This run uses the ASAP7 PDK with modified .lib files. The gates' delay, capacitance and power values were changed, so the results differ from those of the original ASAP7. The other PDK files (.lef, .gds, wire RC) are unchanged.

$ cat src/rtl/bdb_bounce_generator.sv
// rtl/bdb_bounce_generator.sv - multi-channel contact-bounce stimulus engine
// Each accepted op drives one channel through B glitches, then a D-cycle hold at the target level.
module bdb_bounce_generator #(
   parameter int          NUM_CH    = 4,
   parameter int          BOUNCE_W  = 4,
   parameter int          DUR_W     = 8,
   parameter int          CNT_W     = 16,
   parameter logic [15:0] LFSR_SEED = 16'hACE1,
   localparam int         CH_W      = (NUM_CH > 1) ? $clog2(NUM_CH) : 1
) (
   input  logic                clk,
   input  logic                reset,
   input  logic                op_valid,
   output logic                op_ready,
   input  logic [CH_W-1:0]     op_ch,
   input  logic                op_kind,
   input  logic [BOUNCE_W-1:0] op_bounces,
   input  logic [DUR_W-1:0]    op_duration,
   input  logic                mode_random,
   output logic [NUM_CH-1:0]   button_out,
   output logic                busy,
   output logic                op_done,
   output logic                op_error,
   output logic [CNT_W-1:0]    ops_count
);

   localparam int CW0 = (BOUNCE_W > DUR_W) ? BOUNCE_W : DUR_W;
   localparam int CW  = (CW0 > 3) ? CW0 : 3;

   typedef enum logic [2:0] {
      IDLE, BOUNCE_ON, BOUNCE_OFF, HOLD, DONE, ERR
   } state_t;

   state_t              state_q, state_d;
   logic [CH_W-1:0]     ch_q, ch_d;
   logic                tgt_q, tgt_d;
   logic                rnd_q, rnd_d;
   logic [BOUNCE_W-1:0] k_q, k_d;
   logic [DUR_W-1:0]    dur_q, dur_d;
   logic [CW-1:0]       cnt_q, cnt_d;
   logic [NUM_CH-1:0]   btn_q, btn_d;
   logic [CNT_W-1:0]    ops_q, ops_d;
   logic [15:0]         lfsr_q;

   logic          set_en;
   logic          set_lvl;
   logic [CW-1:0] rnd_w;

   assign rnd_w = CW'(lfsr_q[2:0]) + CW'(1);

   always_comb begin
      state_d = state_q;
      ch_d    = ch_q;
      tgt_d   = tgt_q;
      rnd_d   = rnd_q;
      k_d     = k_q;
      dur_d   = dur_q;
      cnt_d   = cnt_q;
      set_en  = 1'b0;
      set_lvl = 1'b0;
      ops_d   = ops_q;
      btn_d   = btn_q;

      case (state_q)
         IDLE: begin
            if (op_valid) begin
               ch_d  = op_ch;
               tgt_d = op_kind;
               rnd_d = mode_random;
               k_d   = op_bounces;
               dur_d = op_duration;
               if (int'(op_ch) >= NUM_CH) begin
                  state_d = ERR;
               end else begin
                  set_en  = 1'b1;
                  set_lvl = op_kind;
                  if (op_bounces != '0) begin
                     state_d = BOUNCE_ON;
                     cnt_d   = (mode_random ? rnd_w : CW'(op_bounces)) - CW'(1);
                  end else if (op_duration != '0) begin
                     state_d = HOLD;
                     cnt_d   = CW'(op_duration) - CW'(1);
                  end else begin
                     state_d = DONE;
                  end
               end
            end
         end
         BOUNCE_ON: begin
            if (cnt_q == '0) begin
               state_d = BOUNCE_OFF;
               set_en  = 1'b1;
               set_lvl = ~tgt_q;
               cnt_d   = (rnd_q ? rnd_w : CW'(k_q)) - CW'(1);
            end else begin
               cnt_d = cnt_q - CW'(1);
            end
         end
         BOUNCE_OFF: begin
            if (cnt_q == '0) begin
               k_d     = k_q - BOUNCE_W'(1);
               set_en  = 1'b1;
               set_lvl = tgt_q;
               // k_q == 1 means this was the last glitch
               if (k_q != BOUNCE_W'(1)) begin
                  state_d = BOUNCE_ON;
                  cnt_d   = (rnd_q ? rnd_w : CW'(k_q - BOUNCE_W'(1))) - CW'(1);
               end else if (dur_q != '0) begin
                  state_d = HOLD;
                  cnt_d   = CW'(dur_q) - CW'(1);
               end else begin
                  state_d = DONE;
               end
            end else begin
               cnt_d = cnt_q - CW'(1);
            end
         end
         HOLD: begin
            if (cnt_q == '0) state_d = DONE;
            else             cnt_d   = cnt_q - CW'(1);
         end
         DONE: begin
            state_d = IDLE;
            if (~&ops_q) ops_d = ops_q + CNT_W'(1);
         end
         ERR:     state_d = IDLE;
         default: state_d = IDLE;
      endcase

      if (set_en) begin
         for (int i = 0; i < NUM_CH; i++) begin
            if (ch_d == CH_W'(i)) btn_d[i] = set_lvl;
         end
      end
   end

   always_ff @(posedge clk or posedge reset) begin
      if (reset) begin
         state_q <= IDLE;
         ch_q    <= '0;
         tgt_q   <= 1'b0;
         rnd_q   <= 1'b0;
         k_q     <= '0;
         dur_q   <= '0;
         cnt_q   <= '0;
         btn_q   <= '0;
         ops_q   <= '0;
         lfsr_q  <= LFSR_SEED;
      end else begin
         state_q <= state_d;
         ch_q    <= ch_d;
         tgt_q   <= tgt_d;
         rnd_q   <= rnd_d;
         k_q     <= k_d;
         dur_q   <= dur_d;
         cnt_q   <= cnt_d;
         btn_q   <= btn_d;
         ops_q   <= ops_d;
         lfsr_q  <= {lfsr_q[14:0], lfsr_q[15] ^ lfsr_q[13] ^ lfsr_q[12] ^ lfsr_q[10]};
      end
   end

   assign op_ready   = (state_q == IDLE) && !reset;
   assign busy       = (state_q != IDLE);
   assign op_done    = (state_q == DONE);
   assign op_error   = (state_q == ERR);
   assign button_out = btn_q;
   assign ops_count  = ops_q;

endmodule

$ cat config.mk
export PLATFORM = asap7
export DESIGN_NAME = bdb_bounce_generator
export DESIGN_NICKNAME = d
export VERILOG_FILES = /design/src/rtl/bdb_bounce_generator.sv
export SDC_FILE = /design/constraint.sdc
export NUM_CORES = 1
export LEC_CHECK = 0
export ABC_AREA = 1
export BUFFER_PORTS_ARGS = -buffer_cell BUFx2_ASAP7_75t_R
export CAP_MARGIN = 25
export CORE_AREA = 1 1 16 16.2
export CORNER = TC
export CTS_CLUSTER_DIAMETER = 40
export DETAILED_ROUTE_END_ITERATION = 7
export DIE_AREA = 0 0 17 17.2
export SYNTH_ARGS = -nofsm -noshare
export SYNTH_HDL_FRONTEND = slang
export SYNTH_SLANG_ARGS = --single-unit
export TC_NLDM_LIB_FILES = /design/modified/asap7sc7p5t_AO_RVT_TT_nldm_211120.lib /design/modified/asap7sc7p5t_INVBUF_RVT_TT_nldm_220122.lib /design/modified/asap7sc7p5t_OA_RVT_TT_nldm_211120.lib /design/modified/asap7sc7p5t_SIMPLE_RVT_TT_nldm_211120.lib /design/modified/asap7sc7p5t_SEQ_RVT_TT_nldm_220123.lib
$ cat constraint.sdc
# times in ps, capacitances in fF
create_clock -name clk -period 780 [get_ports clk]
set_input_delay 156 -clock clk [delete_from_list [all_inputs] [get_ports clk]]
set_output_delay 156 -clock clk [all_outputs]
set_load 2 [all_outputs]
$ cat asap7_excerpts/config.mk
# Some lines of asap7/config.mk
# The design's config.mk overrides what is set with ?=.
export DONT_USE_CELLS          = *x1p*_ASAP7* *xp*_ASAP7*
export DONT_USE_CELLS          += SDF* ICG*
export IO_PLACER_H             ?= M4
export IO_PLACER_V             ?= M5
export MIN_ROUTING_LAYER       ?= M2
export MIN_CLK_ROUTING_LAYER   ?= M4
export MAX_ROUTING_LAYER       ?= M7
$ cat asap7_excerpts/tech.lef
# Some lines of asap7/lef/asap7_tech_1x_201209.lef
LAYER M2
  TYPE ROUTING ;
  DIRECTION HORIZONTAL ;
  WIDTH 0.018 ;
  PITCH 0.045 0.036 ;
END M2
LAYER M3
  TYPE ROUTING ;
  DIRECTION VERTICAL ;
  PITCH 0.036 ;
  WIDTH 0.018 ;
END M3
LAYER M4
  TYPE ROUTING ;
  DIRECTION HORIZONTAL ;
  PITCH 0.048 ;
  WIDTH 0.024 ;
END M4
LAYER M5
  TYPE ROUTING ;
  DIRECTION VERTICAL ;
  PITCH 0.048 ;
  WIDTH 0.024 ;
END M5
LAYER M6
  TYPE ROUTING ;
  DIRECTION HORIZONTAL ;
  PITCH 0.064 ;
  WIDTH 0.032 ;
END M6
LAYER M7
  TYPE ROUTING ;
  DIRECTION VERTICAL ;
  PITCH 0.064 ;
  WIDTH 0.032 ;
  TYPE ROUTING ;
  DIRECTION VERTICAL ;
END M7
# Some lines of asap7/lef/asap7sc7p5t_28_R_1x_220121a.lef
SITE asap7sc7p5t
  CLASS CORE ;
  SIZE 0.054 BY 0.270 ;
END asap7sc7p5t
$ cat asap7_excerpts/setRC.tcl
# Some lines of asap7/setRC.tcl
# Resistance in kohm and capacitance in fF, per um of wire. Final timing uses extracted values instead.
set_layer_rc -layer M2 -resistance 4.62311E-02 -capacitance 1.84542E-01
set_layer_rc -layer M3 -resistance 3.63251E-02 -capacitance 1.53955E-01
set_layer_rc -layer M4 -resistance 2.03083E-02 -capacitance 1.89434E-01
set_layer_rc -layer M5 -resistance 1.93005E-02 -capacitance 1.71593E-01
set_layer_rc -layer M6 -resistance 1.18619E-02 -capacitance 1.76146E-01
set_layer_rc -layer M7 -resistance 1.25311E-02 -capacitance 1.47030E-01
set_wire_rc -signal -resistance 3.23151E-02 -capacitance 1.73323E-01
set_wire_rc -clock -resistance 5.13971E-02 -capacitance 1.44549E-01
$ cat asap7_excerpts/modified/cells.lib
/* Modified .lib (not the original ASAP7 values) */
/* Excerpt of the modified library that the flow read. It holds, for a selection of cell families,
   the type with the most instances after synthesis of the first run. It also covers part of the
   worst setup path after layout of the first run. Delay tables are given for some arcs of that
   path, cut to the rows and columns near its slews and loads. Further tables are examples, with
   their first few index points only. Units and nominal conditions, the same in each file, are given
   once. Everything else is left out. */
/* /design/modified/asap7sc7p5t_AO_RVT_TT_nldm_211120.lib (modified) */
library (asap7sc7p5t_AO_RVT_TT_nldm_211120) {
  delay_model : table_lookup;
  capacitive_load_unit (1,ff);
  leakage_power_unit : "1pW";
  time_unit : "1ps";
  voltage_unit : "1V";
  nom_voltage : 0.7;
  lu_table_template (delay_template_7x7_x1) {
    variable_1 : input_net_transition;
    variable_2 : total_output_net_capacitance;
  }
  power_lut_template (power_template_7x7_x1) {
    variable_1 : input_transition_time;
    variable_2 : total_output_net_capacitance;
  }
  cell (AO21x1_ASAP7_75t_R) {
    area : 0.08748;
    leakage_power () {
      value : 95.8531;
    }
    pin (Y) {
      direction : output;
      function : "(A1 * A2) + (B)";
      max_capacitance : 46.08;
      timing () {
        related_pin : "A1";
        timing_sense : positive_unate;
        timing_type : combinational;
        cell_rise (delay_template_7x7_x1) {
          index_1 ("5, 10, 20");
          index_2 ("0.72, 1.44, 2.88");
          values ( \
            "15.6505, 18.7223, 24.3041", \
            "16.6904, 19.7607, 25.3374", \
            "18.6007, 21.6742, 27.2622" \
          );
        }
      }
      internal_power () {
        related_pin : "B";
        when : "(!A1 * !A2)";
        rise_power (power_template_7x7_x1) {
          index_1 ("5, 10, 20");
          index_2 ("0.72, 1.44");
          values ( \
            "0.118254, 0.122997", \
            "0.113387, 0.117862", \
            "0.108618, 0.11239" \
          );
        }
      }
    }
    pin (A1) {
      direction : input;
      capacitance : 0.417019;
      rise_capacitance : 0.417019;
      fall_capacitance : 0.410609;
    }
    pin (A2) {
      direction : input;
      capacitance : 0.427515;
      rise_capacitance : 0.427515;
      fall_capacitance : 0.427207;
    }
    pin (B) {
      direction : input;
      capacitance : 0.428053;
      rise_capacitance : 0.423382;
      fall_capacitance : 0.428053;
    }
  }
}
/* /design/modified/asap7sc7p5t_INVBUF_RVT_TT_nldm_220122.lib (modified) */
library (asap7sc7p5t_INVBUF_RVT_TT_nldm_211120) {
  lu_table_template (delay_template_7x7_x1) {
    variable_1 : input_net_transition;
    variable_2 : total_output_net_capacitance;
  }
  cell (BUFx2_ASAP7_75t_R) {
    area : 0.0729;
    leakage_power () {
      value : 229.196;
    }
    pin (Y) {
      direction : output;
      function : "A";
      max_capacitance : 92.16;
      timing () {
        related_pin : "A";
        timing_sense : positive_unate;
        timing_type : combinational;
        cell_fall (delay_template_7x7_x1) {
          index_1 ("5, 10, 20, 40");
          index_2 ("1.44, 2.88");
          values ( \
            "16.8068, 19.5811", \
            "18.3404, 21.1345", \
            "21.6892, 24.4054", \
            "27.5469, 30.4137" \
          );
        }
      }
    }
    pin (A) {
      direction : input;
      capacitance : 0.528936;
      rise_capacitance : 0.528936;
      fall_capacitance : 0.528888;
    }
  }
  cell (INVx1_ASAP7_75t_R) {
    area : 0.04374;
    leakage_power () {
      value : 56.2747;
    }
    pin (Y) {
      direction : output;
      function : "!A";
      max_capacitance : 46.08;
    }
    pin (A) {
      direction : input;
      capacitance : 0.51454;
      rise_capacitance : 0.51454;
      fall_capacitance : 0.514307;
    }
  }
  cell (INVx6_ASAP7_75t_R) {
    area : 0.11664;
    pin (Y) {
      direction : output;
      function : "!A";
      max_capacitance : 368.64;
      timing () {
        related_pin : "A";
        timing_sense : negative_unate;
        timing_type : combinational;
        cell_rise (delay_template_7x7_x1) {
          index_1 ("20, 40, 80");
          index_2 ("5.76, 11.52");
          values ( \
            "13.0711, 17.6915", \
            "17.5535, 23.9387", \
            "23.6612, 32.4278" \
          );
        }
      }
    }
    pin (A) {
      direction : input;
      capacitance : 2.89043;
      rise_capacitance : 2.89043;
      fall_capacitance : 2.88958;
    }
  }
}
/* /design/modified/asap7sc7p5t_OA_RVT_TT_nldm_211120.lib (modified) */
library (asap7sc7p5t_OA_RVT_TT_nldm_211120) {
  lu_table_template (delay_template_7x7_x1) {
    variable_1 : input_net_transition;
    variable_2 : total_output_net_capacitance;
  }
  cell (OA21x2_ASAP7_75t_R) {
    area : 0.10206;
    leakage_power () {
      value : 158.262;
    }
    pin (Y) {
      direction : output;
      function : "(A1 * B) + (A2 * B)";
      max_capacitance : 92.16;
      timing () {
        related_pin : "A1";
        timing_sense : positive_unate;
        timing_type : combinational;
        cell_rise (delay_template_7x7_x1) {
          index_1 ("5, 10");
          index_2 ("1.44, 2.88");
          values ( \
            "20.1935, 23.7242", \
            "21.6495, 25.1778" \
          );
        }
      }
    }
    pin (A1) {
      direction : input;
      capacitance : 0.549137;
      rise_capacitance : 0.541674;
      fall_capacitance : 0.549137;
    }
    pin (A2) {
      direction : input;
      capacitance : 0.579042;
      rise_capacitance : 0.578085;
      fall_capacitance : 0.579042;
    }
    pin (B) {
      direction : input;
      capacitance : 0.566927;
      rise_capacitance : 0.566927;
      fall_capacitance : 0.55946;
    }
  }
}
/* /design/modified/asap7sc7p5t_SIMPLE_RVT_TT_nldm_211120.lib (modified) */
library (asap7sc7p5t_SIMPLE_RVT_TT_nldm_211120) {
  lu_table_template (delay_template_7x7_x1) {
    variable_1 : input_net_transition;
    variable_2 : total_output_net_capacitance;
  }
  power_lut_template (power_template_7x7_x1) {
    variable_1 : input_transition_time;
    variable_2 : total_output_net_capacitance;
  }
  cell (AND2x2_ASAP7_75t_R) {
    area : 0.08748;
    leakage_power () {
      value : 220.185;
    }
    pin (Y) {
      direction : output;
      function : "(A * B)";
      max_capacitance : 92.16;
      timing () {
        related_pin : "A";
        timing_sense : positive_unate;
        timing_type : combinational;
        cell_rise (delay_template_7x7_x1) {
          index_1 ("5, 10, 20");
          index_2 ("1.44, 2.88");
          values ( \
            "26.2929, 31.1413", \
            "27.9319, 32.7657", \
            "31.0556, 35.881" \
          );
        }
      }
    }
    pin (A) {
      direction : input;
      capacitance : 0.420494;
      rise_capacitance : 0.420494;
      fall_capacitance : 0.40899;
    }
    pin (B) {
      direction : input;
      capacitance : 0.4579;
      rise_capacitance : 0.457642;
      fall_capacitance : 0.4579;
    }
  }
  cell (NAND2x1_ASAP7_75t_R) {
    area : 0.08748;
    leakage_power () {
      value : 77.5502;
    }
    pin (Y) {
      direction : output;
      function : "(!A) + (!B)";
      max_capacitance : 46.08;
    }
    pin (A) {
      direction : input;
      capacitance : 0.960478;
      rise_capacitance : 0.960478;
      fall_capacitance : 0.925352;
    }
    pin (B) {
      direction : input;
      capacitance : 0.960621;
      rise_capacitance : 0.959178;
      fall_capacitance : 0.960621;
    }
  }
  cell (NAND2x2_ASAP7_75t_R) {
    area : 0.1458;
    pin (Y) {
      direction : output;
      function : "(!A) + (!B)";
      max_capacitance : 92.16;
      timing () {
        related_pin : "B";
        timing_sense : negative_unate;
        timing_type : combinational;
        cell_rise (delay_template_7x7_x1) {
          index_1 ("40, 80");
          index_2 ("2.88, 5.76");
          values ( \
            "19.2494, 25.5698", \
            "26.2631, 34.7731" \
          );
        }
      }
    }
    pin (A) {
      direction : input;
      capacitance : 1.86439;
      rise_capacitance : 1.86439;
      fall_capacitance : 1.79211;
    }
    pin (B) {
      direction : input;
      capacitance : 1.97833;
      rise_capacitance : 1.977;
      fall_capacitance : 1.97833;
    }
  }
  cell (NOR2x1_ASAP7_75t_R) {
    area : 0.08748;
    leakage_power () {
      value : 82.8834;
    }
    pin (Y) {
      direction : output;
      function : "(!A * !B)";
      max_capacitance : 46.08;
      timing () {
        related_pin : "B";
        timing_sense : negative_unate;
        timing_type : combinational;
        cell_fall (delay_template_7x7_x1) {
          index_1 ("10, 20");
          index_2 ("0.72, 1.44");
          values ( \
            "9.33272, 11.888", \
            "12.0326, 15.2791" \
          );
        }
      }
      internal_power () {
        related_pin : "B";
        rise_power (power_template_7x7_x1) {
          index_1 ("5, 10");
          index_2 ("0.72, 1.44, 2.88");
          values ( \
            "0.257732, 0.262783, 0.266412", \
            "0.24956, 0.257333, 0.259489" \
          );
        }
      }
    }
    pin (A) {
      direction : input;
      capacitance : 0.881197;
      rise_capacitance : 0.848094;
      fall_capacitance : 0.881197;
    }
    pin (B) {
      direction : input;
      capacitance : 0.895118;
      rise_capacitance : 0.895118;
      fall_capacitance : 0.892945;
    }
  }
  cell (OR2x2_ASAP7_75t_R) {
    area : 0.08748;
    leakage_power () {
      value : 124.654;
    }
    pin (Y) {
      direction : output;
      function : "(A) + (B)";
      max_capacitance : 92.16;
      timing () {
        related_pin : "A";
        timing_sense : positive_unate;
        timing_type : combinational;
        cell_rise (delay_template_7x7_x1) {
          index_1 ("5, 10");
          index_2 ("1.44, 2.88, 5.76");
          values ( \
            "28.7828, 34.0311, 43.4197", \
            "31.5272, 36.8003, 46.1932" \
          );
        }
      }
    }
    pin (A) {
      direction : input;
      capacitance : 0.405374;
      rise_capacitance : 0.396366;
      fall_capacitance : 0.405374;
    }
    pin (B) {
      direction : input;
      capacitance : 0.416611;
      rise_capacitance : 0.416611;
      fall_capacitance : 0.415647;
    }
  }
  cell (TIEHIx1_ASAP7_75t_R) {
    area : 0.04374;
    leakage_power () {
      value : 1.04343;
    }
    pin (H) {
      direction : output;
      function : "1";
    }
  }
  cell (XOR2x2_ASAP7_75t_R) {
    area : 0.16038;
    leakage_power () {
      value : 363.728;
    }
    pin (Y) {
      direction : output;
      function : "(A * !B) + (!A * B)";
      max_capacitance : 92.16;
      timing () {
        related_pin : "A";
        timing_sense : positive_unate;
        timing_type : combinational;
        when : "!B";
        cell_rise (delay_template_7x7_x1) {
          index_1 ("5, 10");
          index_2 ("1.44, 2.88, 5.76");
          values ( \
            "21.5015, 25.1481, 31.3977", \
            "22.6275, 26.2716, 32.5211" \
          );
        }
      }
    }
    pin (A) {
      direction : input;
      capacitance : 0.939254;
      rise_capacitance : 0.85593;
      fall_capacitance : 0.939254;
    }
    pin (B) {
      direction : input;
      capacitance : 0.991472;
      rise_capacitance : 0.991472;
      fall_capacitance : 0.983624;
    }
  }
}
/* /design/modified/asap7sc7p5t_SEQ_RVT_TT_nldm_220123.lib (modified) */
library (asap7sc7p5t_SEQ_RVT_TT_nldm_220123) {
  lu_table_template (delay_template_7x7) {
    variable_1 : input_net_transition;
    variable_2 : total_output_net_capacitance;
  }
  power_lut_template (passive_power_template_7x1) {
    variable_1 : input_transition_time;
  }
  cell (DFFASRHQNx1_ASAP7_75t_R) {
    area : 0.37908;
    leakage_power () {
      value : 320.296;
    }
    pin (QN) {
      direction : output;
      function : "IQN";
      max_capacitance : 46.08;
      timing () {
        related_pin : "CLK";
        timing_sense : non_unate;
        timing_type : rising_edge;
        cell_fall (delay_template_7x7) {
          index_1 ("10, 20, 40");
          index_2 ("2.88, 5.76");
          values ( \
            "81.3556, 97.2019", \
            "85.3213, 101.17", \
            "92.0092, 107.863" \
          );
        }
      }
    }
    pin (CLK) {
      direction : input;
      capacitance : 0.518447;
      rise_capacitance : 0.518447;
      fall_capacitance : 0.516428;
      internal_power () {
        when : "(!D * !RESETN * !SETN * !QN)";
        rise_power (passive_power_template_7x1) {
          index_1 ("5, 10, 20");
          values ( \
            "0.299056, 0.295801, 0.290335" \
          );
        }
      }
    }
    pin (D) {
      direction : input;
      capacitance : 0.62908;
      rise_capacitance : 0.62908;
      fall_capacitance : 0.625806;
    }
    pin (RESETN) {
      direction : input;
      capacitance : 0.828565;
      rise_capacitance : 0.828565;
      fall_capacitance : 0.825803;
    }
    pin (SETN) {
      direction : input;
      capacitance : 1.20898;
      rise_capacitance : 1.20651;
      fall_capacitance : 1.20898;
    }
    ff (IQN,IQNN) {
      clear : "!SETN";
      clocked_on : "CLK";
      next_state : "!D";
      preset : "!RESETN";
    }
  }
}
The following results are with the modified .lib, not the original.
Use of the excerpt's cells after synthesis of the first run
{"cell": "INVx1", "n": 76, "area_um2": 3.324}
{"cell": "DFFASRHQNx1", "n": 63, "area_um2": 23.882}
{"cell": "NOR2x1", "n": 55, "area_um2": 4.811}
{"cell": "AO21x1", "n": 45, "area_um2": 3.937}
{"cell": "NAND2x1", "n": 40, "area_um2": 3.499}
{"cell": "XOR2x2", "n": 22, "area_um2": 3.528}
{"cell": "BUFx2", "n": 20, "area_um2": 1.458}
{"cell": "OA21x2", "n": 17, "area_um2": 1.735}
{"cell": "NAND2x2", "n": 12, "area_um2": 1.750}
{"cell": "AND2x2", "n": 11, "area_um2": 0.962}
{"cell": "OR2x2", "n": 2, "area_um2": 0.175}
{"cell": "INVx6", "n": 1, "area_um2": 0.117}
{"cell": "TIEHIx1", "n": 1, "area_um2": 0.044}
{"cell": "other types (28)", "n": 136, "area_um2": 16.854}
{"cell": "total", "n": 501, "area_um2": 66.077}

Cell delays on the worst setup path of the routed design of the first run
Loads are pin plus wire capacitance. Wire resistance can move a delay away from a plain table lookup.
{"block": "layout_launch", "path_kind": "register -> output", "launch_clk_at_ps": 57.4}
{"cell": "DFFASRHQNx1", "arc": "CLK->QN", "edge_in_out": "rise->fall", "input_wire_delay_ps": 0.0, "input_slew_ps": 22.8, "load_cap_fF": 4.26, "arc_delay_ps": 93.6}
{"cell": "NAND2x2", "arc": "B->Y", "edge_in_out": "fall->rise", "input_wire_delay_ps": 0.5, "input_slew_ps": 58.1, "load_cap_fF": 5.33, "arc_delay_ps": 28.5}
{"cell": "NOR2x2", "arc": "B->Y", "edge_in_out": "rise->fall", "input_wire_delay_ps": 0.2, "input_slew_ps": 33.2, "load_cap_fF": 5.37, "arc_delay_ps": 23.9}
{"cell": "INVx6", "arc": "A->Y", "edge_in_out": "fall->rise", "input_wire_delay_ps": 0.4, "input_slew_ps": 29.0, "load_cap_fF": 5.31, "arc_delay_ps": 14.5}
{"cell": "NOR2x1", "arc": "B->Y", "edge_in_out": "rise->fall", "input_wire_delay_ps": 0.3, "input_slew_ps": 16.3, "load_cap_fF": 0.62, "arc_delay_ps": 10.6}
{"cell": "BUFx2", "arc": "A->Y", "edge_in_out": "fall->fall", "input_wire_delay_ps": 0.0, "input_slew_ps": 10.8, "load_cap_fF": 2.17, "arc_delay_ps": 19.9}
{"block": "layout_path_end", "arrival_ps": 250.1, "t_required_ps": 624.0, "path_slack_ps": 373.9}

The following results are with the modified .lib, not the original.
==> reports/metrics.sh, run 1 <==
WORST_SETUP_PATH_ENDPOINT='op_ready'
PERIOD_MINUS_SLACK_PS=406.1
SLEW_VIOL_FINAL=0
WORSTSETUPSTARTPOINT='state_q[1]$_DFFE_PP0P_'
SHARE_OF_YOSYS_CELL_AREA_CLAIMED_BY_THE_TOP_AREA_CELL_TYPE_PCT=36.14
STARTPOINT_TYPE='flop'
YOSYSSEQAREASHARE_PCT=36.14
POST_DRT_WL_PER_CELL_UM=1.658
CELLLEAKAGEPOWER_uW=0.05642
GLOBALROUTEOVERFLOWTOTAL=0
PLACEMENT_ROWS=56
COMBINED_AREA_OF_THE_MULTI_INPUT_LOGIC_CELLS_UM2=34.82
TIMING.MAX_SLEW.REL_SLACK_PCT=56.20
YS_SEQ_ELEMENTS=63
MAX-CLOCK-PATH-BUFFERS=2
TRITONCTS='done'
CTS.REPAIR_TIMING.SETUP_BUFFER_COUNT=0
POST-SYNTH-TOP-COUNT-CELL='INVx1'
N_ANTENNA_CELL=0
TIGHTEST_SLEW_PS=140.1
FINAL_LAYOUT_SIZE_SUFFIX_GT1_SHARE_PCT=28.55
FIN_SKEW_PS=3.952
RESIDUAL_ANTENNA_VIOLATING_NET_COUNT_AFTER_DETAILED_ROUTING=0
GRT_TOTAL_USAGE_PCT=5.167
CLK_LATENCY_PS=58
CTS_BUFFER_COUNT=9
DRCVIOLATIONCOUNT=0
FF_LATCH_AREA_UM2=23.88
P_PER_AREA_nW_PER_UM2=7868
SYNTH-ASYNC-RESET-RATIO_PCT=100.0
WORSTREG2REGEND='cnt_q[6]$_DFFE_PP0P_'
VIA_PER_INST=5.801
RUN_STATUS='complete, no violations'
POWER.SEQUENTIAL.FRACTION_PCT=25.4
HOLDWS_PS=51.01
NETLIST_AREA_UM2=66.08
POWER_SPENT_CHARGING_AND_DISCHARGING_NETS_uW=233.6
FINALHOLDVIOLCOUNT=0
PORT_BUFFERS=42
WL_M3_UM=602
CP_NUM_BUF_INV=2
HPWL_UM=932.5
POST-ROUTE-PERIOD-UTIL_PCT=52.07
REG2REG_FROM='k_q[0]$_DFFE_PP0P_'
SETUP.WORST_PATH.CLASS='flop to output port'
YS_TOP_CELLS_BY_COUNT='INVx1 (76), DFFASRHQNx1 (63), NOR2x1 (55)'
CRIT_PATH_TOP_DELAY_CELL='DFFASRHQNx1'
CTS_REPAIR_RESIZE_COUNT=0
FINAL.FILL_COUNT=1126
CRIT_CELLS=5
DESIGN.FINAL.NETS=606
CTS_HOLD_REPAIR.BUFFERS=0
DRT_WL_TOTAL_UM=1167
SWITCHING_SHARE_PCT=39.92
YS_TOP_CELLS_BY_AREA='DFFASRHQNx1 (36%), NOR2x1 (7.3%), AO21x1 (6.0%)'
CRIT_PATH_MAX_INCR_DELAY_PS=94
MAX_CAP_VIOLATIONS=0
WORST_IR_DROP_VDD_uV=1672
DRT-INITIAL-DRC-COUNT=60
CELL_INTERNAL_PWR_uW=351.5
INITIAL_UTILIZATION_PCT=29.22
PIN_COUNT=43
GP_CONGESTION=0.5845
AREA.GROWTH.SYNTH_TO_FINAL_PCT=12.55
RSZ0062_AT_GRT='false'
GRT_MAX_DEGREE=43
SYNTH_CELLS=501
SYNTHDOMINANTAREACELLTYPE='DFFASRHQNx1'
TOP_SIGNAL_LAYER_USED='M5'
CLOCK-ROOT-BUFFER='BUFx4'
M4_LENGTH_UM=62
DESIGN.CORE.AREA_UM2=226.2
HOLDCRITPATHCLASS='flop to flop'
P_CLK_SHARE_PCT=14.7
SYN_AVG_CELL_AREA_UM2=0.1319
REGTOREGSETUPSLACK_PS=410
YOSYS_WARNINGS=1
MAXIMUM_OPERATING_FREQUENCY_GHz=2.462
PATH_CELLS='NAND2x2 > NOR2x2 > INVx6 > NOR2x1 > BUFx2'
WORST_SETUP_HOLD_PATH_CLK_SLEW_PS=23
NUMBER_OF_GLOBAL_ROUTE_VIAS_BEFORE_REPAIR=4075
CRITICAL_PATH_PEAK_FANOUT=5
CRITPATHARRIVALTIME_PS=250
WL_M2_UM=468
WORST_R2R_PATH_DEPTH=11
FINAL.SETUP.TNS_PS=0
SETUP_FAILING_EPS_FINAL=0
FIRST_PASS_GRT_WIRE_LENGTH_UM=1928
CTSHTREEMAXLEVEL=3
VIAS=4084
ENDPOINT_KIND='output port'
COMBINATIONALPOWERSHARE_PCT=59.8
MOST_USED_FLIP_FLOP_CELL_AFTER_SYNTHESIS='DFFASRHQNx1'
CRITICAL-PATH-TOP-DELAY-FAMILY='flip-flops'
DRT_PRE_ANTENNA_ITERS=3
YOSYS.CELL_TYPES.COUNT=41
DESIGN.DIE.AREA_UM2=292.4
CLOCK_SINK_COUNT=63
DIEHEIGHT_UM=17.20
DIEWIDTH_UM=17
REQUIRED_PS=624
## power by group through the flow
stage / Clock (uW) / Sequential [uW] / Combinational [uW]
final: 86.2 / 149 / 350
after global routing: 91.4 / 151 / 367
after CTS: 88.3 / 149 / 352
after detailed placement: 0 / 152 / 351
after global placement: 0 / 152 / 351
after floorplan: 0 / 143 / 359
## worst min-delay path by stage
stage / start / end / slack, ps / depth (start not counted)
5_1_grt: lfsr_q[14]$_DFF_PP0_ / lfsr_q[15]$_DFF_PP1_ / 52 / 1
2_1_floorplan: lfsr_q[9]$_DFF_PP0_ / lfsr_q[10]$_DFF_PP1_ / 54 / 1
3_5_place_dp: lfsr_q[9]$_DFF_PP0_ / lfsr_q[10]$_DFF_PP1_ / 55 / 1
4_1_cts: lfsr_q[14]$_DFF_PP0_ / lfsr_q[15]$_DFF_PP1_ / 52 / 1
3_3_place_gp: lfsr_q[9]$_DFF_PP0_ / lfsr_q[10]$_DFF_PP1_ / 54 / 1
6_report: lfsr_q[14]$_DFF_PP0_ / lfsr_q[15]$_DFF_PP1_ / 51 / 1
## registers in the layout, summed over array words and instances, names as in the netlist
register    cells
rnd_q           1
button_out      4
dur_q           8
cnt_q           8
ch_q            2
lfsr_q         16
ops_count      16
tgt_q           1
state_q         3
k_q             4
## cells in the final DEF (no fill, tap or decap), types with 8 or more instances in the layout
cell and n:
INVx1 75, AND2x2 11, AOI21x1 32, INVx2 14, DFFASRHQNx1 63, BUFx2 42
AND3x1 8, NOR2x2 11, OAI21x1 14, NOR2x1 55, XOR2x2 22, NAND3x1 8
TIEHIx1 63, NAND2x2 12, NAND2x1 40, OA21x2 17, BUFx4 9, AO21x1 45
## kinds of logic after synthesis
| group | Yosys count | share of synthesized area, % |
|---|---|---|
| buffers and inverters | 126 | 11.10 |
| AND/OR/NAND/NOR | 157 | 24.80 |
| AO/OA/AOI/OAI | 128 | 21.58 |
| other | 1 | 0.06620 |
| XOR/XNOR | 26 | 6.311 |
| flip-flops | 63 | 36.14 |
## per-stage QoR
stage          utilization, %  setup slack [ps]  std cells  power, uW  area, um^2
2_1_floorplan               -             319.9        563      502.3       68.79
3_3_place_gp            32.11             346.8        688      502.7       72.62
3_5_place_dp            32.11             342.4        688      503.3       72.62
4_1_cts                 32.88             371.2        704      589.9       74.37
5_1_grt                 32.88             362.7        704      609.6       74.37
6_report                32.88             373.9        704      585.1       74.37
## final cells by class
cell class / instances / area share (%)
Multi-Input combinational cell: 311 / 46.81
Sequential cell: 63 / 32.11
Inverter: 95 / 6.273
Tap cell: 112 / 4.391
Timing Repair Buffer: 44 / 4.352
Tie cell: 63 / 3.705
Clock buffer: 10 / 1.392
Clock inverter: 6 / 0.9606
## layer usage
metal	up-vias	track usage (%)
M7	-	0
M6	0	0
M5	0	1.883
M4	34	1.197
M3	119	10.68
M2	2263	11.43
M1	1668	-
## worst reg2reg max path: stages, from the launching register on
cell and delay, ps:
DFFASRHQNx1 115, NOR2x2 38, NAND2x2 35, INVx5 16, NAND2x1 14, OAI21x1 23
NAND3x2 29, NOR2x2 18, AO21x1 24, AOI21x1 13, OAI21x1 16, NAND2x2 10
Note: power is estimated with default switching activity, not from simulation.
==> run 2, diff against run 1 <==
ABC_AREA = 0   (was 1)
CORE_AREA = 1 1 15.2 15.4   (was 1 1 16 16.2)
DIE_AREA = 0 0 16.2 16.4   (was 0 0 17 17.2)
clock period = 410 ps   (was 780 ps; I/O delays follow)
The following results are with the modified .lib, not the original.
==> run 2 against run 1 <==
Clock power rose by 100%. Design area is 1.0% lower. First-iteration DRC count increased by 77%. Synthesized cell count down 13%. Sequential cell count is the same. Wire length up 13%. Utilization rose by 3.5 points. Final cell count fell by 1.1%. Critical path type is now flop to flop. Largest cell class unchanged.
==> reports/metrics.sh, run 2 <==
GLOBALROUTEOVERFLOWTOTAL=0  # unchanged
TIMING.MAX_SLEW.REL_SLACK_PCT=67.34  # was 56.20%
GLOBALROUTEM3UTIL_PCT=12.97  # was 10.68%
MOST_USED_FLIP_FLOP_CELL_AFTER_SYNTHESIS='DFFASRHQNx1'  # unchanged
YS_SEQ_ELEMENTS=63  # unchanged
REQUIRED_PS=452  # was 624 ps
WORST_R2R_PATH_DEPTH=7  # was 11
RESIDUAL_ANTENNA_VIOLATING_NET_COUNT_AFTER_DETAILED_ROUTING=0  # unchanged
WORST_SETUP_HOLD_PATH_CLK_SLEW_PS=24  # was 23 ps
INITIAL_UTILIZATION_PCT=29.14  # was 29.22%
TIMING.HOLD.WORST_ENDPOINT='tgt_q$_DFFE_PP0P_'  # was lfsr_q[15]$_DFF_PP1_
POST_DRT_WL_PER_CELL_UM=1.901  # was 1.658 um
WORST_IR_DROP_VDD_uV=3620  # was 1672 uV
ENDPOINT_KIND='flop'  # was output port
RSZ0062_AT_GRT='false'  # unchanged
REG2REG_FROM='ops_count[1]$_DFFE_PP0P_'  # was k_q[0]$_DFFE_PP0P_
WORSTREG2REGEND='ops_count[12]$_DFFE_PP0P_'  # was cnt_q[6]$_DFFE_PP0P_
YOSYS.CELL_TYPES.COUNT=34  # was 41
FINALHOLDVIOLCOUNT=0  # unchanged
SYNTH_CELLS=437  # was 501
RUN_STATUS='complete, no violations'  # unchanged
TIGHTEST_SLEW_PS=104.5  # was 140.1 ps
USE_M2_PCT=13.64  # was 11.43%
DP_WORST_SETUP_SLACK_PS=-25.85  # was 342.4 ps
CELLLEAKAGEPOWER_uW=0.06762  # was 0.05642 uW
POST-SYNTH-TOP-COUNT-CELL='INVx1'  # unchanged
FINISH.UTILIZATION_PCT=36.36  # was 32.88%
PERIOD_MINUS_SLACK_PS=399.7
NETLIST_AREA_UM2=59.01  # was 66.08 um^2
PLACEMENT_ROWS=53  # was 56
SETUP_FAILING_EPS_FINAL=0  # unchanged
CRITICAL_PATH_PEAK_FANOUT=5  # unchanged
LAYOUT_COMMON_CELLS='INVx1 (63), DFFASRHQNx1 (63), TIEHIx1 (63)'  # was INVx1 (75), DFFASRHQNx1 (63), TIEHIx1 (63)
CELL_INTERNAL_PWR_uW=820.0  # was 351.5 uW
N_ANTENNA_CELL=0  # unchanged
PIN_COUNT=43  # unchanged
VIA_PER_INST=6.532  # was 5.801
DPL-INSTANCE-AREA_UM2=70.73  # was 72.62 um^2
DESIGN.CORE.AREA_UM2=202.5  # was 226.2 um^2
SYN_AVG_CELL_AREA_UM2=0.1350  # was 0.1319 um^2
DIEHEIGHT_UM=16.40  # was 17.20 um
COMBINATIONALPOWERSHARE_PCT=62.9  # was 59.8%
DRT-INITIAL-DRC-COUNT=106  # was 60
DIEWIDTH_UM=16.20  # was 17 um
CRITPATHARRIVALTIME_PS=442  # was 250 ps
P_CLK_SHARE_PCT=14.3  # was 14.7%
MAX_CAP_VIOLATIONS=0  # unchanged
FIN_SKEW_PS=3.609  # was 3.952 ps
SLEW_VIOL_FINAL=0  # unchanged
SETUP.WORST_PATH.CLASS='flop to flop'  # was flop to output port
DRCVIOLATIONCOUNT=0  # unchanged
GLOBALROUTE.BUSIESTLAYER='M2'  # unchanged
MAXIMUM_OPERATING_FREQUENCY_GHz=2.502
TRITONCTS='done'  # unchanged
HOLD_PATH_STARTPOINT='op_kind'  # was lfsr_q[14]$_DFF_PP0_
CLK_LATENCY_PS=58  # about the same
SWITCHING_SHARE_PCT=32.32  # was 39.92%
YOSYSSEQAREASHARE_PCT=40.47  # was 36.14%
YS_TOP_CELLS_BY_AREA='DFFASRHQNx1 (40%), XNOR2x2 (6.8%), OA21x2 (5.9%)'  # was DFFASRHQNx1 (36%), NOR2x1 (7.3%), AO21x1 (6.0%)
YS_TOP_CELLS_BY_COUNT='INVx1 (64), DFFASRHQNx1 (63), NAND2x1 (36)'  # was INVx1 (76), DFFASRHQNx1 (63), NOR2x1 (55)
P_PER_AREA_nW_PER_UM2=16460  # was 7868 nW/um^2
GR-USAGE-M4_PCT=1.610  # was 1.197%
GRT_MAX_DEGREE=64  # was 43
REGTOREGSETUPSLACK_PS=10  # was 410 ps
CTSHTREEMAXLEVEL=3  # unchanged
POST-ROUTE-PERIOD-UTIL_PCT=97.50
POWER_SPENT_CHARGING_AND_DISCHARGING_NETS_uW=391.6  # was 233.6 uW
SYNTHDOMINANTAREACELLTYPE='DFFASRHQNx1'  # unchanged
WORST_HOLD_PATH.NUM_CELLS=2  # was 1
HOLDCRITPATHCLASS='input port to flop'  # was flop to flop
POWER.SEQUENTIAL.FRACTION_PCT=22.8  # was 25.4%
SYNTH-ASYNC-RESET-RATIO_PCT=100.0  # unchanged
HPWL_UM=1026  # was 932.5 um
STARTPOINT_TYPE='flop'  # unchanged
SHARE_OF_YOSYS_CELL_AREA_CLAIMED_BY_THE_TOP_AREA_CELL_TYPE_PCT=40.47  # was 36.14%
LAYOUT_SETUP_WS_PS=10.26  # was 373.9 ps
YOSYS_WARNINGS=1  # unchanged
FINAL_LAYOUT_SIZE_SUFFIX_GT1_SHARE_PCT=36.95  # was 28.55%
DESIGN.FINAL.NETS=604  # was 606
GRT_TOTAL_USAGE_PCT=6.186  # was 5.167%
AREA.GROWTH.SYNTH_TO_FINAL_PCT=24.76  # was 12.55%
CTS_BUFFER_COUNT=9  # unchanged
DRT_PRE_ANTENNA_ITERS=3  # unchanged
DESIGN.DIE.AREA_UM2=265.7  # was 292.4 um^2
CLOCK_SINK_COUNT=63  # unchanged
GP_CONGESTION=0.5848  # was 0.5845
OVERALL_POWER_uW=1212  # was 585.1 uW
NUMBER_OF_GLOBAL_ROUTE_VIAS_BEFORE_REPAIR=4162  # was 4,075
CLOCK-ROOT-BUFFER='BUFx4'  # unchanged
FIRST_PASS_GRT_WIRE_LENGTH_UM=2094  # was 1928 um
PORT_BUFFERS=42  # unchanged
DRT_WL_TOTAL_UM=1323  # was 1167 um
POST-ROUTE-CELL-AREA_UM2=73.61  # was 74.37 um^2
VIAS=4546  # was 4,084
MAX-CLOCK-PATH-BUFFERS=2  # unchanged
FINAL.SETUP.TNS_PS=0  # unchanged
-- run 2: cell types whose count changed in the layout (fill, tap and decap cells not counted), moves of 12 or more --
cell and change:
NOR2x1 -41, OA21x2 +17, OR3x1 +25, INVx1 -12, INVx2 -13, XNOR2x2 +21, AOI21x1 -24, AO21x1 -13
XOR2x2 -21, BUFx3 +49, NAND2x2 -12
-- run 2: per-layer routing --
layer / vias up / wire length, um
M6: 0 / 0
M7: - / 0
M4: 40 / 108
M2: 2551 / 506
M3: 231 / 669
M5: 0 / 39
M1: 1724 / -
-- run 2: power groups by stage --
stage          registers, uW  clock network [uW]  logic, uW
6_report                 276                 173        762
5_1_grt                  280                 182        788
4_1_cts                  277                 177        755
3_5_place_dp             282                   0        753
3_3_place_gp             281                   0        750
2_1_floorplan            279                   0        625
-- run 2: worst max-delay path, stage by stage (launching register included) --
cell and delay (ps):
DFFASRHQNx1 80, OR4x1 60, OR4x1 73, OA31x2 35
AND3x4 44, AND2x4 29, AND3x1 30, XNOR2x2 30
-- run 2: cell families (layout without fill, tap and decap cells) --
family	after synthesis	after routing	synth area share [%]
compound gates	119	119	22.56
flops	63	63	40.47
simple gates	145	145	22.49
buf+inv	83	174	7.339
xor+xnor	26	26	7.067
other cells	1	63	0.07413
-- run 2: final cells by class --
cell class	instances	area, um^2
multi-input combinational	290	30.92
clock inverter	6	1.268
tap	106	3.091
tie	63	2.756
sequential	63	23.88
inverter	64	2.814
clock buffer	10	1.035
timing repair buffer	94	7.844
fill	978	128.8
-- run 2: metrics by stage --
stage / instances / hold slack [ps]
floorplan: 499 / 54.03
global placement: 678 / 54.87
detailed placement: 678 / 54.74
CTS: 694 / 38.42
global route: 696 / 36.65
finish: 696 / 39.68
-- run 2: how the worst max path moves through the flow --
stage                                   startpoint                         to  slack (ps)  cells past startpoint
after global placement              op_duration[4]       cnt_q[6]$_DFFE_PP0P_         -17                      8
after detailed placement            op_duration[4]       cnt_q[6]$_DFFE_PP0P_         -26                      8
after CTS                 ops_count[1]$_DFFE_PP0P_  ops_count[12]$_DFFE_PP0P_           3                      7
after global routing      ops_count[1]$_DFFE_PP0P_  ops_count[12]$_DFFE_PP0P_           2                      7
after floorplan                     op_duration[4]       cnt_q[6]$_DFFE_PP0P_           3                      8
final                     ops_count[1]$_DFFE_PP0P_  ops_count[12]$_DFFE_PP0P_          10                      7
-- run 2: timing repair --
item	4_1_cts	5_1_grt
hold buffers	0	0
setup buffers	0	1
pin swaps	1	2
gates cloned	0	0
endpoints found under the setup margin	2	2
gates resized for setup	2	1
==> run 3, diff against run 2 <==
CTS_BUF_LIST = BUFx16f_ASAP7_75t_R   (was default)
The following results are with the modified .lib, not the original.
==> run 3 against run 2 <==
Wire length is 0.83% higher. Sequential power hardly changed. Hold slack better by 14 ps. Setup slack worse by 0.25 ps. Global-route usage is 0.092 points higher. Largest cell class unchanged. Clock power is 120% higher. Total power is 17% higher. Design area is 2.5% higher. Non-clock buffer count stayed put. Critical endpoint is now ops_count[13]$_DFFE_PP0P_. Sequential share of layout area is 0.78 points lower. Critical path depth stayed put. Register-to-register slack hardly changed.
==> reports/metrics.sh, run 3 (synthesis gave the netlist of run 2 again) <==
RUN_STATUS='complete, no violations'  # unchanged
DRT_WL_TOTAL_UM=1334  # was 1323 um
GRT_TOTAL_USAGE_PCT=6.278  # was 6.186%
SETUP.WORST_PATH.CLASS='flop to flop'  # unchanged
FINAL_LAYOUT_SIZE_SUFFIX_GT1_SHARE_PCT=36.95  # unchanged
NUMBER_OF_GLOBAL_ROUTE_VIAS_BEFORE_REPAIR=4184  # was 4,162
FIRST_PASS_GRT_WIRE_LENGTH_UM=2114  # was 2094 um
PLACE_INST=678  # unchanged
AREA.GROWTH.SYNTH_TO_FINAL_PCT=27.82  # was 24.76%
LAYOUT_SETUP_WS_PS=10.01  # was 10.26 ps
REQUIRED_PS=433  # was 452 ps
INITIAL_UTILIZATION_PCT=29.14  # unchanged
FIN_SKEW_PS=3.876  # was 3.609 ps
TRITONCTS='done'  # unchanged
DESIGN.DIE.AREA_UM2=265.7  # unchanged
PERIOD_MINUS_SLACK_PS=400.0  # was 399.7 ps
CP_NUM_BUF_INV=1  # was 0
FINALHOLDVIOLCOUNT=0  # unchanged
PATH_CELLS='OR4x1 > OR4x1 > INVx1 > AND3x2 > AND2x4 > AND4x1 > XNOR2x2'  # was OR4x1 > OR4x1 > OA31x2 > AND3x4 > AND2x4 > AND3x1 > XNOR2x2
SETUP_FAILING_EPS_FINAL=0  # unchanged
WORST_SETUP_HOLD_PATH_CLK_SLEW_PS=10  # was 24 ps
CRITPATHARRIVALTIME_PS=423  # was 442 ps
HPWL_UM=1026  # unchanged
MAX_CAP_VIOLATIONS=0  # unchanged
ENDPOINT_KIND='flop'  # unchanged
DESIGN.FINAL.NETS=604  # unchanged
CLK_LATENCY_PS=44  # was 58 ps
RESIDUAL_ANTENNA_VIOLATING_NET_COUNT_AFTER_DETAILED_ROUTING=0  # unchanged
CELLLEAKAGEPOWER_uW=0.07321  # was 0.06762 uW
RSZ0062_AT_GRT='false'  # unchanged
CTSHTREEMAXLEVEL=3  # unchanged
WORST_IR_DROP_VDD_uV=4358  # was 3620 uV
CRIT_PATH_MAX_INCR_DELAY_PS=75  # was 80 ps
POST-ROUTE-PERIOD-UTIL_PCT=97.56  # was 97.50%
DPL-INSTANCE-AREA_UM2=70.73  # unchanged
DESIGN.CORE.AREA_UM2=202.5  # unchanged
DRCVIOLATIONCOUNT=0  # unchanged
POST-ROUTE-CELL-AREA_UM2=75.42  # was 73.61 um^2
OVERALL_POWER_uW=1421  # was 1212 uW
CLOCK_SINK_COUNT=63  # unchanged
MAXIMUM_OPERATING_FREQUENCY_GHz=2.500  # was 2.502 GHz
CLOCK-ROOT-BUFFER='BUFx16f'  # was BUFx4
POST_DRT_WL_PER_CELL_UM=1.917  # was 1.901 um
CP_COMMON_CELL='OR4x1'  # unchanged
POST_LAYOUT_NONFILLER_INSTANCES=696  # unchanged
PORT_BUFFERS=42  # unchanged
GRT_MAX_DEGREE=64  # unchanged
TIMING.MAX_SLEW.REL_SLACK_PCT=66.30  # was 67.34%
CRITICAL-PATH-TOP-DELAY-FAMILY='simple AND/OR/NAND/NOR gates'  # unchanged
GLOBALROUTEOVERFLOWTOTAL=0  # unchanged
CTS_BUFFER_COUNT=9  # unchanged
DRT_PRE_ANTENNA_ITERS=4  # was 3
HOLDCRITPATHCLASS='flop to flop'  # was input port to flop
DRT-INITIAL-DRC-COUNT=104  # was 106
P_PER_AREA_nW_PER_UM2=18840  # was 16,460 nW/um^2
CRITICAL_PATH_PEAK_FANOUT=4  # was 5
LAYOUT_COMMON_CELLS='INVx1 (63), DFFASRHQNx1 (63), TIEHIx1 (63)'  # unchanged
DP_WORST_SETUP_SLACK_PS=-25.85  # unchanged
GP_CONGESTION=0.5848  # unchanged
SLEW_VIOL_FINAL=0  # unchanged
DIEHEIGHT_UM=16.40  # unchanged
STARTPOINT_TYPE='flop'  # unchanged
TIGHTEST_SLEW_PS=107.8  # was 104.5 ps
VIAS=4536  # was 4,546
PLACEMENT_ROWS=53  # unchanged
DIEWIDTH_UM=16.20  # unchanged
CRIT_PATH_TOP_DELAY_CELL='DFFASRHQNx1'  # unchanged
VIA_PER_INST=6.517  # was 6.532
N_ANTENNA_CELL=0  # unchanged
PIN_COUNT=43  # unchanged
MAX-CLOCK-PATH-BUFFERS=2  # unchanged
-- run 3: changes by cell type in the layout (fill, tap and decap cells not counted) --
cell     before  now
BUFx16f       1   10
AND3x4        1    0
BUFx4         9    0
BUFx4f        1    0
INVx2         1    2
AND3x2        0    1
-- run 3: timing repair --
action / in CTS / in global routing
hold buffers: 0 / 0
gates cloned: 0 / 0
gates resized for setup: 2 / 0
pin swaps: 1 / 2
setup buffers: 0 / 1
setup endpoints to repair: 2 / 2
-- run 3: per-layer routing --
metal	routed length [um]	GRT usage (%)	part of all wire, %
M7	0	0	0
M6	0	0	0
M5	40	2.079	3.0
M4	106	1.580	7.9
M3	680	13.18	51
M2	506	13.70	38
-- run 3: final cells by class --
cell class / count / area (um^2)
Sequential cell: 63 / 23.88
Tie cell: 63 / 2.756
Timing Repair Buffer: 94 / 7.844
Clock inverter: 7 / 1.327
Inverter: 64 / 2.814
Fill cell: 966 / 127.0
Tap cell: 106 / 3.091
Multi-Input combinational cell: 290 / 30.82
Clock buffer: 9 / 2.887
-- run 3: stage by stage --
| stage | TNS (ps) | hold slack [ps] | utilization [%] |
|---|---|---|---|
| 5_1_grt | 0 | 54.05 | 37.25 |
| 3_5_place_dp | -32.30 | 54.74 | 34.93 |
| 6_report | 0 | 53.19 | 37.25 |
| 4_1_cts | 0 | 53.93 | 37.05 |
| 3_3_place_gp | -17.01 | 54.87 | 34.93 |
| 2_1_floorplan | 0 | 54.03 | - |
-- run 3: report_power, final --
| part | internal, uW | leakage [uW] | switching [uW] | total [uW] |
|---|---|---|---|---|
| logic | 494 | 0.0534 | 269 | 763 |
| registers | 238 | 0.0112 | 40.7 | 279 |
| clock network | 279 | 0.00865 | 100 | 379 |
| total | 1010 | 0.0732 | 410 | 1420 |
-- run 3: path summary, 6_finish.rpt --
| kind | to | cells past startpoint | slack (ps) | start |
|---|---|---|---|---|
| min reg2reg | lfsr_q[12]$_DFF_PP0_ | 1 | 53 | lfsr_q[11]$_DFF_PP1_ |
| max in group asynchronous | lfsr_q[7]$_DFF_PP1_ | 4 | 248 | reset |
| min | lfsr_q[12]$_DFF_PP0_ | 1 | 53 | lfsr_q[11]$_DFF_PP1_ |
| max | ops_count[13]$_DFFE_PP0P_ | 7 | 10 | ops_count[1]$_DFFE_PP0P_ |
| min in group asynchronous | ops_count[11]$_DFFE_PP0P_ | 3 | 67 | reset |
| max reg2reg | ops_count[13]$_DFFE_PP0P_ | 7 | 10 | ops_count[1]$_DFFE_PP0P_ |
